<file path="src/rtl/alu_mul_seq.sv">
// 8x8 unsigned shift-add multiplier that borrows the core ALU adder for eight cycles.
// The adder carry is rebuilt from operand/result MSBs since the ALU exports none.

module alu_mul_seq_carry (
  input  logic a_msb,
  input  logic b_msb,
  input  logic s_msb,
  output logic carry
);
  // Carry out of an 8-bit add: both MSBs set, or one set and the sum MSB cleared.
  assign carry = (a_msb & b_msb) | ((a_msb | b_msb) & ~s_msb);
endmodule

module alu_mul_seq (
  input  logic       clk_in,
  input  logic       rst_in,
  input  logic       start_in,
  input  logic [7:0] a_in,
  input  logic [7:0] b_in,
  input  logic       seg_sel_in,
  output logic       busy_out,
  output logic       done_out,
  output logic [7:0] result_out,
  output logic       alu_own_out,
  output logic [2:0] alu_unit_sel_out,
  output logic       alu_op_sel_out,
  output logic [7:0] alu_acc_out,
  output logic [7:0] alu_src_out,
  input  logic [7:0] alu_res_in
);

  typedef enum logic [1:0] {
    S_IDLE = 2'd0,
    S_RUN  = 2'd1,
    S_DONE = 2'd2
  } state_t;

  state_t     state, state_nxt;
  logic [7:0] mcand, hi, lo;
  logic [2:0] cnt;
  logic [7:0] addend;
  logic       carry;

  // Partial product term for this iteration: multiplicand gated by the current multiplier bit.
  assign addend = lo[0] ? mcand : 8'h00;

  alu_mul_seq_carry u_carry (
    .a_msb (hi[7]),
    .b_msb (addend[7]),
    .s_msb (alu_res_in[7]),
    .carry (carry)
  );

  assign alu_unit_sel_out = 3'b000;
  assign alu_op_sel_out   = 1'b0;
  assign result_out       = seg_sel_in ? hi : lo;

  always_comb begin
    state_nxt   = state;
    busy_out    = 1'b0;
    done_out    = 1'b0;
    alu_own_out = 1'b0;
    alu_acc_out = 8'h00;
    alu_src_out = 8'h00;
    case (state)
      S_IDLE: begin
        if (start_in) state_nxt = S_RUN;
      end
      S_RUN: begin
        busy_out    = 1'b1;
        alu_own_out = 1'b1;
        alu_acc_out = hi;
        alu_src_out = addend;
        if (cnt == 3'd7) state_nxt = S_DONE;
      end
      S_DONE: begin
        busy_out  = 1'b1;
        done_out  = 1'b1;
        state_nxt = S_IDLE;
      end
      default: state_nxt = S_IDLE;
    endcase
  end

  always_ff @(posedge clk_in) begin
    if (rst_in) begin
      state <= S_IDLE;
      mcand <= 8'h00;
      hi    <= 8'h00;
      lo    <= 8'h00;
      cnt   <= 3'd0;
    end else begin
      state <= state_nxt;
      case (state)
        S_IDLE: begin
          if (start_in) begin
            mcand <= a_in;
            lo    <= b_in;
            hi    <= 8'h00;
            cnt   <= 3'd0;
          end
        end
        S_RUN: begin
          // Shift the 17-bit {carry,sum,lo} right by one; lo drains multiplier bits as product bits fill in.
          {hi, lo} <= {carry, alu_res_in, lo[7:1]};
          cnt      <= cnt + 3'd1;
        end
        default: ;
      endcase
    end
  end

endmodule
</file>
<file path="config.mk">
export PLATFORM = asap7
export DESIGN_NAME = alu_mul_seq
export DESIGN_NICKNAME = d
export VERILOG_FILES = /design/src/rtl/alu_mul_seq.sv
export SDC_FILE = /design/constraint.sdc
export NUM_CORES = 1
export LEC_CHECK = 0
export BUFFER_PORTS_ARGS = -buffer_cell BUFx2_ASAP7_75t_R
export CAP_MARGIN = 20
export CELL_PAD_IN_SITES_DETAIL_PLACEMENT = 1
export CELL_PAD_IN_SITES_GLOBAL_PLACEMENT = 1
export CORE_MARGIN = 2.5
export CORE_UTILIZATION = 38
export CORNER = TC
export DETAILED_ROUTE_END_ITERATION = 7
export MAX_ROUTING_LAYER = M5
export PLACE_DENSITY_LB_ADDON = 0.12
export RECOVER_POWER = 25
export SYNTH_ARGS = -nofsm -noshare
export SYNTH_HDL_FRONTEND = slang
export SYNTH_HIERARCHICAL = 1
export SYNTH_MINIMUM_KEEP_SIZE = 0
export SYNTH_SLANG_ARGS = --single-unit
</file>
<file path="constraint.sdc">
# times in ps, capacitances in fF
create_clock -name clk_in -period 245 [get_ports clk_in]
set_clock_uncertainty 10 [all_clocks]
set_input_delay 49 -clock clk_in [delete_from_list [all_inputs] [get_ports clk_in]]
set_output_delay 49 -clock clk_in [all_outputs]
set_load 10 [all_outputs]
</file>
<file path="asap7_excerpts/config.mk">
# From asap7/config.mk (excerpt)
# The design's config.mk overrides what is set with ?=.
export DONT_USE_CELLS          = *x1p*_ASAP7* *xp*_ASAP7*
export DONT_USE_CELLS          += SDF* ICG*
export PLACE_DENSITY ?= 0.60
export MIN_ROUTING_LAYER       ?= M2
export MIN_CLK_ROUTING_LAYER   ?= M4
export MAX_ROUTING_LAYER       ?= M7
</file>
<file path="asap7_excerpts/tech.lef">
# From asap7/lef/asap7_tech_1x_201209.lef (excerpt)
LAYER M2
  TYPE ROUTING ;
  DIRECTION HORIZONTAL ;
  WIDTH 0.018 ;
  PITCH 0.045 0.036 ;
END M2
LAYER M3
  TYPE ROUTING ;
  DIRECTION VERTICAL ;
  PITCH 0.036 ;
  WIDTH 0.018 ;
END M3
LAYER M4
  TYPE ROUTING ;
  DIRECTION HORIZONTAL ;
  PITCH 0.048 ;
  WIDTH 0.024 ;
END M4
LAYER M5
  TYPE ROUTING ;
  DIRECTION VERTICAL ;
  PITCH 0.048 ;
  WIDTH 0.024 ;
END M5
LAYER M6
  TYPE ROUTING ;
  DIRECTION HORIZONTAL ;
  PITCH 0.064 ;
  WIDTH 0.032 ;
END M6
LAYER M7
  TYPE ROUTING ;
  DIRECTION VERTICAL ;
  PITCH 0.064 ;
  WIDTH 0.032 ;
  TYPE ROUTING ;
  DIRECTION VERTICAL ;
END M7
# From asap7/lef/asap7sc7p5t_28_R_1x_220121a.lef (excerpt)
SITE asap7sc7p5t
  CLASS CORE ;
  SIZE 0.054 BY 0.270 ;
END asap7sc7p5t
</file>
<file path="asap7_excerpts/setRC.tcl">
# From asap7/setRC.tcl (excerpt)
# kohm/um and fF/um, for estimates until the routed wires are extracted.
set_layer_rc -layer M2 -resistance 4.62311E-02 -capacitance 1.84542E-01
set_layer_rc -layer M3 -resistance 3.63251E-02 -capacitance 1.53955E-01
set_layer_rc -layer M4 -resistance 2.03083E-02 -capacitance 1.89434E-01
set_layer_rc -layer M5 -resistance 1.93005E-02 -capacitance 1.71593E-01
set_layer_rc -layer M6 -resistance 1.18619E-02 -capacitance 1.76146E-01
set_layer_rc -layer M7 -resistance 1.25311E-02 -capacitance 1.47030E-01
set_wire_rc -signal -resistance 3.23151E-02 -capacitance 1.73323E-01
set_wire_rc -clock -resistance 5.13971E-02 -capacitance 1.44549E-01
</file>
<file path="asap7_excerpts/cells.lib">
/* Parts of the Liberty data used for synthesis and timing (excerpt, values as in the source). It
   holds, for a selection of cell families, the type with the most instances after synthesis of run
   1. It also covers part of the worst setup path after synthesis of run 1. Delay tables are given
   for some arcs of that path. All files have the units and conditions of the first. Everything else
   is left out. */
/* asap7/lib/NLDM/asap7sc7p5t_INVBUF_RVT_TT_nldm_220122.lib.gz */
library (asap7sc7p5t_INVBUF_RVT_TT_nldm_211120) {
  delay_model : table_lookup;
  capacitive_load_unit (1,ff);
  leakage_power_unit : "1pW";
  time_unit : "1ps";
  voltage_unit : "1V";
  nom_temperature : 25;
  nom_voltage : 0.7;
  operating_conditions (PVT_0P7V_25C) {
    process : 1;
    temperature : 25;
    voltage : 0.7;
  }
  lu_table_template (delay_template_7x7_x1) {
    variable_1 : input_net_transition;
    variable_2 : total_output_net_capacitance;
  }
  cell (BUFx2_ASAP7_75t_R) {
    area : 0.0729;
    pin (Y) {
      direction : output;
      function : "A";
      max_capacitance : 92.16;
      timing () {
        related_pin : "A";
        timing_sense : positive_unate;
        timing_type : combinational;
        cell_fall (delay_template_7x7_x1) {
          index_1 ("5, 10, 20, 40, 80, 160, 320");
          index_2 ("1.44, 2.88, 5.76, 11.52, 23.04, 46.08, 92.16");
          values ( \
            "18.469, 21.5177, 26.7805, 36.4587, 55.2937, 92.8053, 167.651", \
            "20.1543, 23.2247, 28.4881, 38.1668, 57.0363, 94.5265, 169.396", \
            "23.8343, 26.8191, 32.0155, 41.7962, 60.6564, 98.2173, 173.081", \
            "30.2713, 33.4216, 38.7057, 48.4234, 67.1997, 104.667, 179.54", \
            "39.1506, 42.5447, 48.1008, 57.9234, 76.8625, 114.324, 189.127", \
            "51.4428, 55.2048, 61.1634, 71.2342, 90.1515, 127.804, 202.553", \
            "67.8243, 72.1925, 78.8022, 89.4095, 108.375, 145.638, 220.33" \
          );
        }
      }
    }
    pin (A) {
      direction : input;
      capacitance : 0.534279;
    }
  }
  cell (INVx1_ASAP7_75t_R) {
    area : 0.04374;
    leakage_power () {
      value : 51.1588;
    }
    pin (Y) {
      direction : output;
      function : "!A";
      max_capacitance : 46.08;
    }
    pin (A) {
      direction : input;
      capacitance : 0.619928;
    }
  }
  cell (INVx2_ASAP7_75t_R) {
    area : 0.05832;
    pin (Y) {
      direction : output;
      function : "!A";
      max_capacitance : 92.16;
      timing () {
        related_pin : "A";
        timing_sense : negative_unate;
        timing_type : combinational;
        cell_fall (delay_template_7x7_x1) {
          index_1 ("5, 10, 20, 40, 80, 160, 320");
          index_2 ("1.44, 2.88, 5.76, 11.52, 23.04, 46.08, 92.16");
          values ( \
            "5.72438, 8.12161, 12.8499, 22.1735, 40.862, 78.2716, 153.012", \
            "7.30973, 9.83937, 14.5092, 23.8839, 42.5137, 79.938, 154.639", \
            "9.59509, 12.9774, 18.1067, 27.4291, 46.1422, 83.5147, 158.124", \
            "12.5998, 17.2747, 24.2315, 34.7631, 53.3924, 90.5851, 165.239", \
            "16.4394, 22.9061, 32.6405, 46.77, 67.9027, 104.956, 179.416", \
            "21.1929, 30.1373, 43.4081, 62.7872, 91.71, 134.283, 208.809", \
            "26.7563, 38.9331, 57.5861, 84.5454, 124.127, 182.486, 267.653" \
          );
        }
      }
    }
    pin (A) {
      direction : input;
      capacitance : 1.19281;
    }
  }
}
/* asap7/lib/NLDM/asap7sc7p5t_OA_RVT_TT_nldm_211120.lib.gz */
library (asap7sc7p5t_OA_RVT_TT_nldm_211120) {
  cell (OA21x2_ASAP7_75t_R) {
    area : 0.10206;
    leakage_power () {
      value : 177.822;
    }
    pin (Y) {
      direction : output;
      function : "(A1 * B) + (A2 * B)";
      max_capacitance : 92.16;
    }
    pin (A1) {
      direction : input;
      capacitance : 0.554684;
    }
    pin (A2) {
      direction : input;
      capacitance : 0.584891;
    }
    pin (B) {
      direction : input;
      capacitance : 0.572654;
    }
  }
}
/* asap7/lib/NLDM/asap7sc7p5t_SEQ_RVT_TT_nldm_220123.lib */
library (asap7sc7p5t_SEQ_RVT_TT_nldm_220123) {
  cell (DFFHQNx1_ASAP7_75t_R) {
    area : 0.2916;
    leakage_power () {
      value : 229.737;
    }
    pin (QN) {
      direction : output;
      function : "IQN";
      max_capacitance : 46.08;
    }
    pin (CLK) {
      direction : input;
      capacitance : 0.474736;
    }
    pin (D) {
      direction : input;
      capacitance : 0.558822;
    }
    ff (IQN,IQNN) {
      clocked_on : "CLK";
      next_state : "!D";
    }
  }
}
</file>
# Use of the excerpt's cells after synthesis of run 1
# synth_cell_usage
cell_type	count	total_area_um2
DFFHQNx1	29	8.456
OA21x2	27	2.756
INVx1	22	0.962
BUFx2	12	0.875
INVx2	3	0.175
other types (21)	91	8.894
total	184	22.118

# Worst setup path after synthesis of run 1, arc by arc
# No wires, ideal clock.
# synth_launch
path_type	flip-flop to output port
launch_clock_arrival_ps	0.0
# synth_path_arcs
cell_type	arc	edge_in_out	input_transition_ps	output_load_fF	arc_delay_ps
DFFHQNx1	CLK to QN	rise to rise	0.0	3.29	59.9
INVx2	A to Y	rise to fall	40.5	2.74	16.9
OR3x1	B to Y	fall to fall	18.5	0.53	29.7
BUFx2	A to Y	fall to fall	11.2	8.12	32.9
NOR2x1	B to Y	fall to rise	31.3	10.00	53.1
# synth_capture
arrival_ps	192.4
required_ps	186.0
setup_slack_ps	-6.4

==> impl_table.tex, run 1 <==
\begin{tabular}{lr}
\hline
Metric & Value \\
\hline
\multicolumn{2}{l}{\textbf{Synth}} \\
Area share of and/or/nand/nor cells after synthesis & about 22\% \\
Number of standard cells after synthesis & 184 \\
Share of synthesized area occupied by flip-flops and latches & between 30\% and 40\% \\
Post-Syn Area per Cell & approximately 0.12 sq um \\
Main combinational cell family by area after synthesis & compound AO/OA/AOI/OAI gates \\
Area fraction in compound gates after synthesis & between 20\% and 30\% \\
Cell variety after synth & 26 \\
Number of storage elements in the synthesis netlist & 29 \\
Xor/xnor cell area share of the yosys netlist & 0.725\% \\
Cell Area, Synth & 22.1 sq um \\
Yosys warning count & 33 \\
Adder and majority gate portion of the synthesized area & 0.593\% \\
\multicolumn{2}{l}{\textbf{STA}} \\
Min setup slack post-route & -38.7 ps \\
Number of hold-slack violations in the final timing report & 0 \\
Worst slew margin relative to its limit & 77.8\% \\
Shortest period the worst path allows & between 200 and 300 ps \\
Max Transition Viols Final & 0 \\
Worst Max-Slew Pin Slew & roughly 71 ps \\
Smallest hold slack & 6.53 ps \\
Final critical-path share of the clock period & 116\% \\
Total Negative Setup Slacks & -598 ps \\
Unrepaired setup endpoints after global routing & true \\
Max frequency & 3530 MHz \\
Final setup viols & 20 \\
\multicolumn{2}{l}{\textbf{Clocking}} \\
Number of buffers created by CTS & 5 \\
Depth of the CTS H-tree & 2 \\
Clock latency at the later pin of the worst-skew pair & $\sim$48 ps \\
Clock root buffer & BUFx2 \\
Hold-fix buffers at CTS & 0 \\
Number of clock sinks & 29 \\
Clock tree buffer depth & 2 \\
CTS clock-pin slew for the worst setup and hold paths & $\sim$28 ps \\
TritonCTS clock tree & built \\
\multicolumn{2}{l}{\textbf{Placed design}} \\
HPWL reported at the end of detailed placement & 496 microns \\
GP Congestion & approximately 0.53 \\
Count of port buffers added during placement & between 50 and 60 \\
\multicolumn{2}{l}{\textbf{Critical path}} \\
Cells on worst reg2reg path & 5 \\
Largest fanout on the critical path & 8 \\
Data required time of the critical path & $\sim$190 ps \\
Class of the most critical setup path & register to primary output \\
Worst endpoint data arrival time & about 220 ps \\
Worst setup path startpoint & state[1] \\
Setup crit end & alu\_src\_out[7] \\
Endpoint of the most critical register-to-register path & hi[6] \\
Startpoint of the lowest-slack register-to-register path & state[0] \\
Critical Path Sink Type & primary output \\
Internal reg-to-reg setup slack & roughly 1.1 ps \\
Crit start category & register \\
\multicolumn{2}{l}{\textbf{Power}} \\
Switching portion of total power & around 32\% \\
Relative contribution of sequential cells to total power & a little under half \\
Power density normalized to cell area & about 11000 mW/mm\^{}2 \\
Proportion of power drawn by the clock network & $\sim$23\% \\
Leak Pwr & around 0.032 uW \\
Internal power & between 200 and 250 uW \\
Peak ir drop on the vdd network & about 2.7 mV \\
Post-route total power & about 350 uW \\
NetSw & around 110 uW \\
Share of power burned in combinational logic & between 30\% and 40\% \\
\multicolumn{2}{l}{\textbf{Die}} \\
Effective utilization at floorplan & roughly 40\% \\
Floorplan die width & 12.6 microns \\
Vertical die dimension & approximately 13 microns \\
Core Region & approximately 55 sq um \\
I/O pin total & 59 \\
Die outline area & 159 sq um \\
Row count & 27 \\
\multicolumn{2}{l}{\textbf{Final layout}} \\
Share of final-layout standard cells stronger than drive strength 1 & between 50\% and 60\% \\
Multi-input gate area in the final layout & 11.0 sq um \\
NumNets Final & between 200 and 300 \\
Commonest non-fill, non-tap cells in the layout & BUFx2, DFFHQNx1, BUFx6f \\
Number of diodes & 0 \\
Leading cell type in the layout, fill and taps excluded & BUFx2 \\
Number of filler instances in the final layout & roughly 420 \\
Sequential Area & $\sim$8.5 sq um \\
Synthesis-to-layout area growth & 40.2\% \\
\multicolumn{2}{l}{\textbf{Route}} \\
Vias after detailed routing & about 1.8k \\
Length of routed wiring on M2 & around 210 microns \\
Routed wl M4 & $\sim$51 microns \\
Count of antenna-violating nets left after detailed routing & 0 \\
Number of DRC violations after detailed routing & 0 \\
Number of violations reported at the end of detailed-routing iteration 0 & between 50 and 60 \\
Routed wire length & approximately 660 microns \\
DR pass1 iterations & 3 \\
Via density & between 6 and 7 \\
Wire length on M3 & approximately 340 microns \\
Average wire length per cell after detail routing & between 2 and 2.5 microns \\
\multicolumn{2}{l}{\textbf{Global route}} \\
Global Route Usage Sum & about 6.2\% \\
Total overflow reported by the global router & 0 \\
Global-route wire length before repair & about 970 microns \\
Maximum number of pins on one net before global-route repair & 26 \\
Vias in the first global route & $\sim$1.9k \\
\multicolumn{2}{l}{\textbf{Outcome}} \\
Outcome & complete, but fails checks \\
Violations in the final reports & negative setup slack \\
\multicolumn{2}{l}{\textbf{Run}} \\
Number of maximum-capacitance constraint violations & 0 \\
\multicolumn{2}{l}{\textbf{Min path}} \\
Kind of path behind the tightest hold check & input pin to register \\
\hline
\end{tabular}
kinds of logic (layout without fill, tap and decap cells):
logic type                 Yosys count  after routing
AOI/OAI and AO/OA                   55             55
xor gates and xnor gates             1              1
adders and majority gates            1              1
buffers and inverters               42            108
DFF                                 29             29
other                                1              4
and+or+nand+nor                     55             55
through the flow:
stage          area [sq um]  setup slack [ps]  utilization [%]  std cells
6_report               31.0             -38.7             56.3        307
2_1_floorplan          22.2             -6.41                -        187
4_1_cts                30.2             -35.6             54.9        302
3_5_place_dp           27.3              4.11             49.5        289
5_1_grt                31.0             -48.5             56.3        307
3_3_place_gp           27.3              9.78             49.5        289
worst min-delay path by stage:
stage                   from     end  slack (ps)  cells after the start
2_1_floorplan         rst_in  cnt[1]          34                      1
3_3_place_gp          rst_in  cnt[1]          61                      2
3_5_place_dp          rst_in  cnt[1]          63                      2
4_1_cts        alu_res_in[6]   hi[5]           5                      2
5_1_grt               rst_in  cnt[1]           3                      2
6_report       alu_res_in[6]   hi[5]           7                      2
power groups by stage:
stage,Sequential [uW],Clock [uW],Combinational [uW]
4_1_cts,158,79.1,110
5_1_grt,158,83.6,118
3_3_place_gp,163,0,97.3
3_5_place_dp,164,0,99.1
2_1_floorplan,163,0,80.3
6_report,158,78.4,113
routing by layer:
layer	vias up	share of wire, %	global-route usage (%)
M1	736	-	-
M2	969	32	8.27
M3	89	52	10.0
M4	50	7.8	2.19
M5	0	7.5	2.91
M6	0	0	-
M7	-	0	-
worst max-delay path, cell delays in order (launching register included):
cell and delay, ps:
DFFHQNx1 63, INVx2 12, OR3x1 34, BUFx6f 24, NOR2x1 15, BUFx6f 25
cell usage after synthesis, drive strengths merged:
cell type / number / share of area (%)
AOI21: 1 / 0.53
NAND2: 18 / 7.1
XNOR2: 1 / 0.73
OA21: 27 / 12
DFFHQN: 29 / 38
AO21: 10 / 4.0
INV: 26 / 5.5
NOR2: 11 / 4.6
BUF: 16 / 6.6
OA211: 8 / 4.2
OAI22: 1 / 0.66
TIELO: 1 / 0.20
MAJ: 1 / 0.59
AO32: 8 / 4.2
AND3: 10 / 4.0
AND2: 9 / 3.6
OR3: 5 / 2.0
OR2: 2 / 0.79
layout make-up:
class / instances / area share [%]
clock buffer: 8 / 1.88
timing repair buffer: 74 / 25.8
tie: 4 / 0.564
tap: 54 / 5.08
inverter: 26 / 3.95
multi-input combinational: 112 / 35.4
sequential: 29 / 27.3
sequential cells by signal, indices dropped and copies added, names as in the netlist:
signal  cells
hi          8
lo          8
mcand       8
cnt         3
state       2
repair_timing:
action | 4_1_cts | 5_1_grt
resized for setup | 76 | 14
pin swaps | 3 | 9
setup buffers | 5 | 3
gates cloned | 0 | 2
endpoints found under the setup margin | 27 | 26
(Power assumes the default switching activity.)
==> run 2: changes to the inputs <==
- CORE_MARGIN: 2.5 -> 2
- SKIP_LAST_GASP: default -> 1
==> impl_table.tex, run 2 (same netlist as run 1, synthesis figures left out) <==
\begin{tabular}{lr}
\hline
Metric & Value \\
\hline
\multicolumn{2}{l}{\textbf{Outcome}} \\
Outcome & complete, but fails checks \\
Violations in the final reports & negative setup slack \\
\multicolumn{2}{l}{\textbf{Critical path}} \\
Internal reg-to-reg setup slack & around 10 ps \\
Worst endpoint data arrival time & $\sim$230 ps \\
Critical Path Sink Type & primary output \\
Cells on worst reg2reg path & 5 \\
Data required time of the critical path & around 190 ps \\
Crit start category & register \\
Largest fanout on the critical path & 8 \\
Class of the most critical setup path & register to primary output \\
Setup crit end & alu\_src\_out[1] \\
Worst setup path startpoint & state[0] \\
Endpoint of the most critical register-to-register path & hi[3] \\
Startpoint of the lowest-slack register-to-register path & state[0] \\
\multicolumn{2}{l}{\textbf{STA}} \\
Max Transition Viols Final & 0 \\
Final setup viols & 20 \\
Unrepaired setup endpoints after global routing & true \\
Number of hold-slack violations in the final timing report & 0 \\
Max frequency & 3500 MHz \\
Smallest hold slack & 5.11 ps \\
Worst Max-Slew Pin Slew & 73.3 ps \\
Min setup slack post-route & -40.9 ps \\
Total Negative Setup Slacks & -650 ps \\
Worst slew margin relative to its limit & 77.1\% \\
Shortest period the worst path allows & between 200 and 300 ps \\
Final critical-path share of the clock period & 117\% \\
\multicolumn{2}{l}{\textbf{Global route}} \\
Global-route wire length before repair & 917 microns \\
Total overflow reported by the global router & 0 \\
Global Route Usage Sum & $\sim$7\% \\
Vias in the first global route & about 1.9k \\
Maximum number of pins on one net before global-route repair & 26 \\
\multicolumn{2}{l}{\textbf{Die}} \\
Row count & 27 \\
Core Region & 55.1 sq um \\
Vertical die dimension & between 10 and 15 microns \\
Effective utilization at floorplan & 40.1\% \\
I/O pin total & 59 \\
Die outline area & 135 sq um \\
Floorplan die width & about 12 microns \\
\multicolumn{2}{l}{\textbf{Min path}} \\
Hold Startpoint & rst\_in \\
Kind of path behind the tightest hold check & input pin to register \\
\multicolumn{2}{l}{\textbf{Final layout}} \\
Commonest non-fill, non-tap cells in the layout & BUFx2, DFFHQNx1, OA21x2, BUFx6f, INVx1 \\
Largest registers in the final layout & hi x8, lo x8, mcand x8 \\
Leading cell type in the layout, fill and taps excluded & BUFx2 \\
Number of diodes & 0 \\
Number of filler instances in the final layout & 422 \\
Post-route non-filler standard cell count & $\sim$310 \\
NumNets Final & $\sim$280 \\
Synthesis-to-layout area growth & 39.9\% \\
Share of final-layout standard cells stronger than drive strength 1 & between 50\% and 60\% \\
\multicolumn{2}{l}{\textbf{Clocking}} \\
Number of buffers created by CTS & 5 \\
TritonCTS clock tree & built \\
Clock latency at the later pin of the worst-skew pair & slightly below 50 ps \\
Hold-fix buffers at CTS & 0 \\
Clock tree buffer depth & 2 \\
CTS clock-pin slew for the worst setup and hold paths & $\sim$27 ps \\
Clock root buffer & BUFx2 \\
Depth of the CTS H-tree & 2 \\
Number of clock sinks & 29 \\
\multicolumn{2}{l}{\textbf{Route}} \\
Routed wire length & $\sim$600 microns \\
DR pass1 iterations & 4 \\
Count of antenna-violating nets left after detailed routing & 0 \\
Via density & approximately 6 \\
Average wire length per cell after detail routing & between 1.5 and 2 microns \\
Number of DRC violations after detailed routing & 0 \\
Vias after detailed routing & between 1.5k and 2k \\
Number of violations reported at the end of detailed-routing iteration 0 & 32 \\
\multicolumn{2}{l}{\textbf{Power}} \\
Leak Pwr & $\sim$0.032 uW \\
Peak ir drop on the vdd network & between 3 and 4 mV \\
Share of power burned in combinational logic & about a third \\
Proportion of power drawn by the clock network & 22.5\% \\
Internal power & 235 uW \\
Relative contribution of sequential cells to total power & a little under half \\
Switching portion of total power & 32.5\% \\
Power density normalized to cell area & approximately 11000 mW/mm\^{}2 \\
NetSw & $\sim$110 uW \\
\multicolumn{2}{l}{\textbf{Run}} \\
Number of maximum-capacitance constraint violations & 0 \\
\multicolumn{2}{l}{\textbf{Placed design}} \\
Worst-case setup slack after placement & -5.98 ps \\
HPWL reported at the end of detailed placement & around 470 microns \\
GP Congestion & 0.570 \\
Count of port buffers added during placement & 54 \\
Cell count after placement & between 200 and 300 \\
\hline
\end{tabular}
## run 2: changes by cell type in the layout (fill, tap and decap cells not counted), sizes merged
| cell | change |
|---|---|
| OA21 | +1 |
| BUF | -3 |
## run 2: per-layer routing
layer	global-route usage (%)	vias to the layer above	share of wire, %	wire length (microns)
M7	-	-	0	0
M6	-	0	0	0
M5	3.68	0	10	62
M4	2.79	43	9.0	54
M3	11.0	105	47	282
M2	9.04	945	34	201
M1	-	735	-	-
## run 2: power groups by stage
| stage | Sequential (uW) | Clock [uW] | Combinational [uW] |
|---|---|---|---|
| finish | 158 | 78.2 | 112 |
| global route | 158 | 84.0 | 116 |
| CTS | 158 | 80.0 | 107 |
| detailed placement | 164 | 0 | 97.8 |
| global placement | 163 | 0 | 96.6 |
| floorplan | 163 | 0 | 80.3 |
## run 2: worst min-delay path by stage
| stage | endpoint | slack (ps) | cells after the start |
|---|---|---|---|
| floorplan | cnt[1] | 34 | 1 |
| global placement | cnt[1] | 61 | 2 |
| detailed placement | cnt[1] | 61 | 2 |
| CTS | cnt[1] | 3 | 2 |
| global route | cnt[1] | 0.8 | 2 |
| finish | cnt[1] | 5 | 2 |
## run 2: timing repair
item / 4_1_cts / 5_1_grt
setup buffers: 6 / 2
setup endpoints to repair: 27 / 36
pin swaps: 12 / 8
gates cloned: 1 / 1
resized for setup: 77 / 12
## run 2: stage by stage
stage | power (uW) | utilization [%] | instance area, sq um
2_1_floorplan | 243 | - | 22.2
3_3_place_gp | 260 | 49.3 | 27.1
3_5_place_dp | 261 | 49.3 | 27.1
4_1_cts | 345 | 55.0 | 30.3
5_1_grt | 358 | 56.1 | 30.9
6_report | 348 | 56.1 | 30.9
## run 2: critical path, stage by stage (launching register included)
cell,delay (ps)
DFFHQNx1,70
OR3x2,59
NOR2x1,21
BUFx6f,25
## run 2: layout make-up
class / instances / area [sq um] / share of cell area [%]
repair buffers: 72 / 7.77 / 25.1
clock buffers: 7 / 0.554 / 1.79
tie cells: 4 / 0.175 / 0.566
flip-flops and latches: 29 / 8.46 / 27.3
well taps: 54 / 1.57 / 5.09
inverters: 26 / 1.22 / 3.96
multi-input cells: 113 / 11.2 / 36.1
==> run 3: changes to the inputs <==
- clock period: 245 -> 314 ps (I/O delays scaled with it)
==> impl_table.tex, run 3 (same netlist as run 1, synthesis figures left out) <==
\begin{tabular}{lr}
\hline
Metric & Value \\
\hline
\multicolumn{2}{l}{\textbf{Clocking}} \\
Clock tree buffer depth & 2 \\
Number of buffers created by CTS & 5 \\
TritonCTS clock tree & built \\
CTS clock-pin slew for the worst setup and hold paths & 26 ps \\
Depth of the CTS H-tree & 2 \\
Clock latency at the later pin of the worst-skew pair & slightly below 50 ps \\
Hold-fix buffers at CTS & 0 \\
Number of clock sinks & 29 \\
Clock root buffer & BUFx2 \\
\multicolumn{2}{l}{\textbf{Final layout}} \\
Commonest non-fill, non-tap cells in the layout & BUFx2, DFFHQNx1, OA21x2 \\
Number of filler instances in the final layout & 440 \\
Largest registers in the final layout & hi x8, lo x8, mcand x8 \\
Synthesis-to-layout area growth & 28.5\% \\
Sequential Area & 8.46 sq um \\
NumNets Final & between 200 and 300 \\
Leading cell type in the layout, fill and taps excluded & BUFx2 \\
Number of diodes & 0 \\
Multi-input gate area in the final layout & approximately 11 sq um \\
Share of final-layout standard cells stronger than drive strength 1 & 52.3\% \\
\multicolumn{2}{l}{\textbf{Die}} \\
Row count & 27 \\
Floorplan die width & 11.6 microns \\
Die outline area & around 140 sq um \\
I/O pin total & 59 \\
Vertical die dimension & approximately 12 microns \\
Core Region & between 50 and 60 sq um \\
Effective utilization at floorplan & 40.1\% \\
\multicolumn{2}{l}{\textbf{Global route}} \\
Global Route Usage Sum & slightly below 7\% \\
Vias in the first global route & between 1.5k and 2k \\
Total overflow reported by the global router & 0 \\
Global-route wire length before repair & slightly below 900 microns \\
Maximum number of pins on one net before global-route repair & 26 \\
GR Layer Usage M2 & a little under a tenth \\
Busiest grt layer & M3 \\
M3 Usage GRT & between 10\% and 20\% \\
GR Util M4 & under 10\% \\
\multicolumn{2}{l}{\textbf{Route}} \\
Count of antenna-violating nets left after detailed routing & 0 \\
Via density & roughly 5.9 \\
Number of violations reported at the end of detailed-routing iteration 0 & between 40 and 50 \\
DR pass1 iterations & 4 \\
Number of DRC violations after detailed routing & 0 \\
Vias after detailed routing & about 1.8k \\
Average wire length per cell after detail routing & 1.97 microns \\
Routed wire length & between 500 and 600 microns \\
\multicolumn{2}{l}{\textbf{STA}} \\
Total Negative Setup Slacks & 0 ps \\
Max frequency & between 3000 and 4000 MHz \\
Shortest period the worst path allows & slightly above 300 ps \\
Number of hold-slack violations in the final timing report & 0 \\
Unrepaired setup endpoints after global routing & false \\
Final setup viols & 0 \\
Final critical-path share of the clock period & a little over nine tenths \\
Worst Max-Slew Pin Slew & roughly 140 ps \\
Smallest hold slack & just under 20 ps \\
Max Transition Viols Final & 0 \\
Worst slew margin relative to its limit & 55.6\% \\
Min setup slack post-route & about 10 ps \\
\multicolumn{2}{l}{\textbf{Critical path}} \\
Class of the most critical setup path & register to primary output \\
Worst endpoint data arrival time & 231 ps \\
Critical Path Sink Type & primary output \\
Largest fanout on the critical path & 8 \\
Crit start category & register \\
Data required time of the critical path & approximately 240 ps \\
\multicolumn{2}{l}{\textbf{Power}} \\
Leak Pwr & about 0.026 uW \\
Internal power & roughly 180 uW \\
Relative contribution of sequential cells to total power & between 40 and 50\% \\
Switching portion of total power & approximately a third \\
Peak ir drop on the vdd network & 1.51 mV \\
NetSw & approximately 86 uW \\
Proportion of power drawn by the clock network & a little under a quarter \\
Power density normalized to cell area & about 9000 mW/mm\^{}2 \\
Share of power burned in combinational logic & between 20 and 30\% \\
\multicolumn{2}{l}{\textbf{Placed design}} \\
Count of port buffers added during placement & 54 \\
Worst-case setup slack after placement & between 30 and 40 ps \\
GP Congestion & 0.561 \\
HPWL reported at the end of detailed placement & about 450 microns \\
\multicolumn{2}{l}{\textbf{Run}} \\
Number of maximum-capacitance constraint violations & 0 \\
\multicolumn{2}{l}{\textbf{Min path}} \\
Kind of path behind the tightest hold check & input pin to register \\
\multicolumn{2}{l}{\textbf{Outcome}} \\
Outcome & finished clean \\
\hline
\end{tabular}
-- run 3: stage by stage --
step                      instance area (sq um)  cells  util (%)  power [uW]
final                                      28.4    297      51.6         262
after floorplan                            22.2    187         -         190
after CTS                                  28.2    294      51.1         262
after detailed placement                   26.6    282      48.2         201
after global routing                       28.4    297      51.6         270
after global placement                     26.6    282      48.2         200
-- run 3: timing repair --
| action | in CTS | in global routing |
|---|---|---|
| pin swaps | 4 | 0 |
| setup endpoints to repair | 10 | 9 |
| gates resized for setup | 26 | 0 |
| setup buffers | 4 | 3 |
-- run 3: power by group through the flow --
stage	sequential [uW]	clock [uW]	combinational, uW
floorplan	127	0	62.6
global placement	128	0	72.8
detailed placement	128	0	73.6
CTS	123	62.4	76.8
global route	123	65.8	81.0
finish	123	61.0	77.9
-- run 3: path summary, 6_finish.rpt --
kind                            startpoint             end  slack (ps)  depth (start not counted)
worst max-delay path              state[1]  alu_src_out[7]          10                          4
worst min-delay path                rst_in          cnt[1]          19                          2
worst max register to register    state[0]        mcand[7]          44                          6
worst min register to register       hi[0]           hi[0]          64                          2
-- run 3: final cells by class --
type                       count  area share (%)
clock buffer                   8            2.05
inverter                      26            4.26
multi-input combinational    112            38.5
sequential                    29            29.8
tap                           54            5.54
tie                            4           0.616
timing repair buffer          64            19.2
-- run 3: worst max-delay path: stages, from the launching register on --
cell and delay, ps:
DFFHQNx1 62, INVx2 16, OR3x2 54, NOR2x1 20
BUFx6f 26
-- run 3: routing by layer --
layer,up-vias,wire length [microns],part of all wire [%]
M5,0,66,11
M7,-,0,0
M3,82,271,46
M2,923,202,35
M6,0,0,0
M1,716,-,-
M4,44,43,7.4
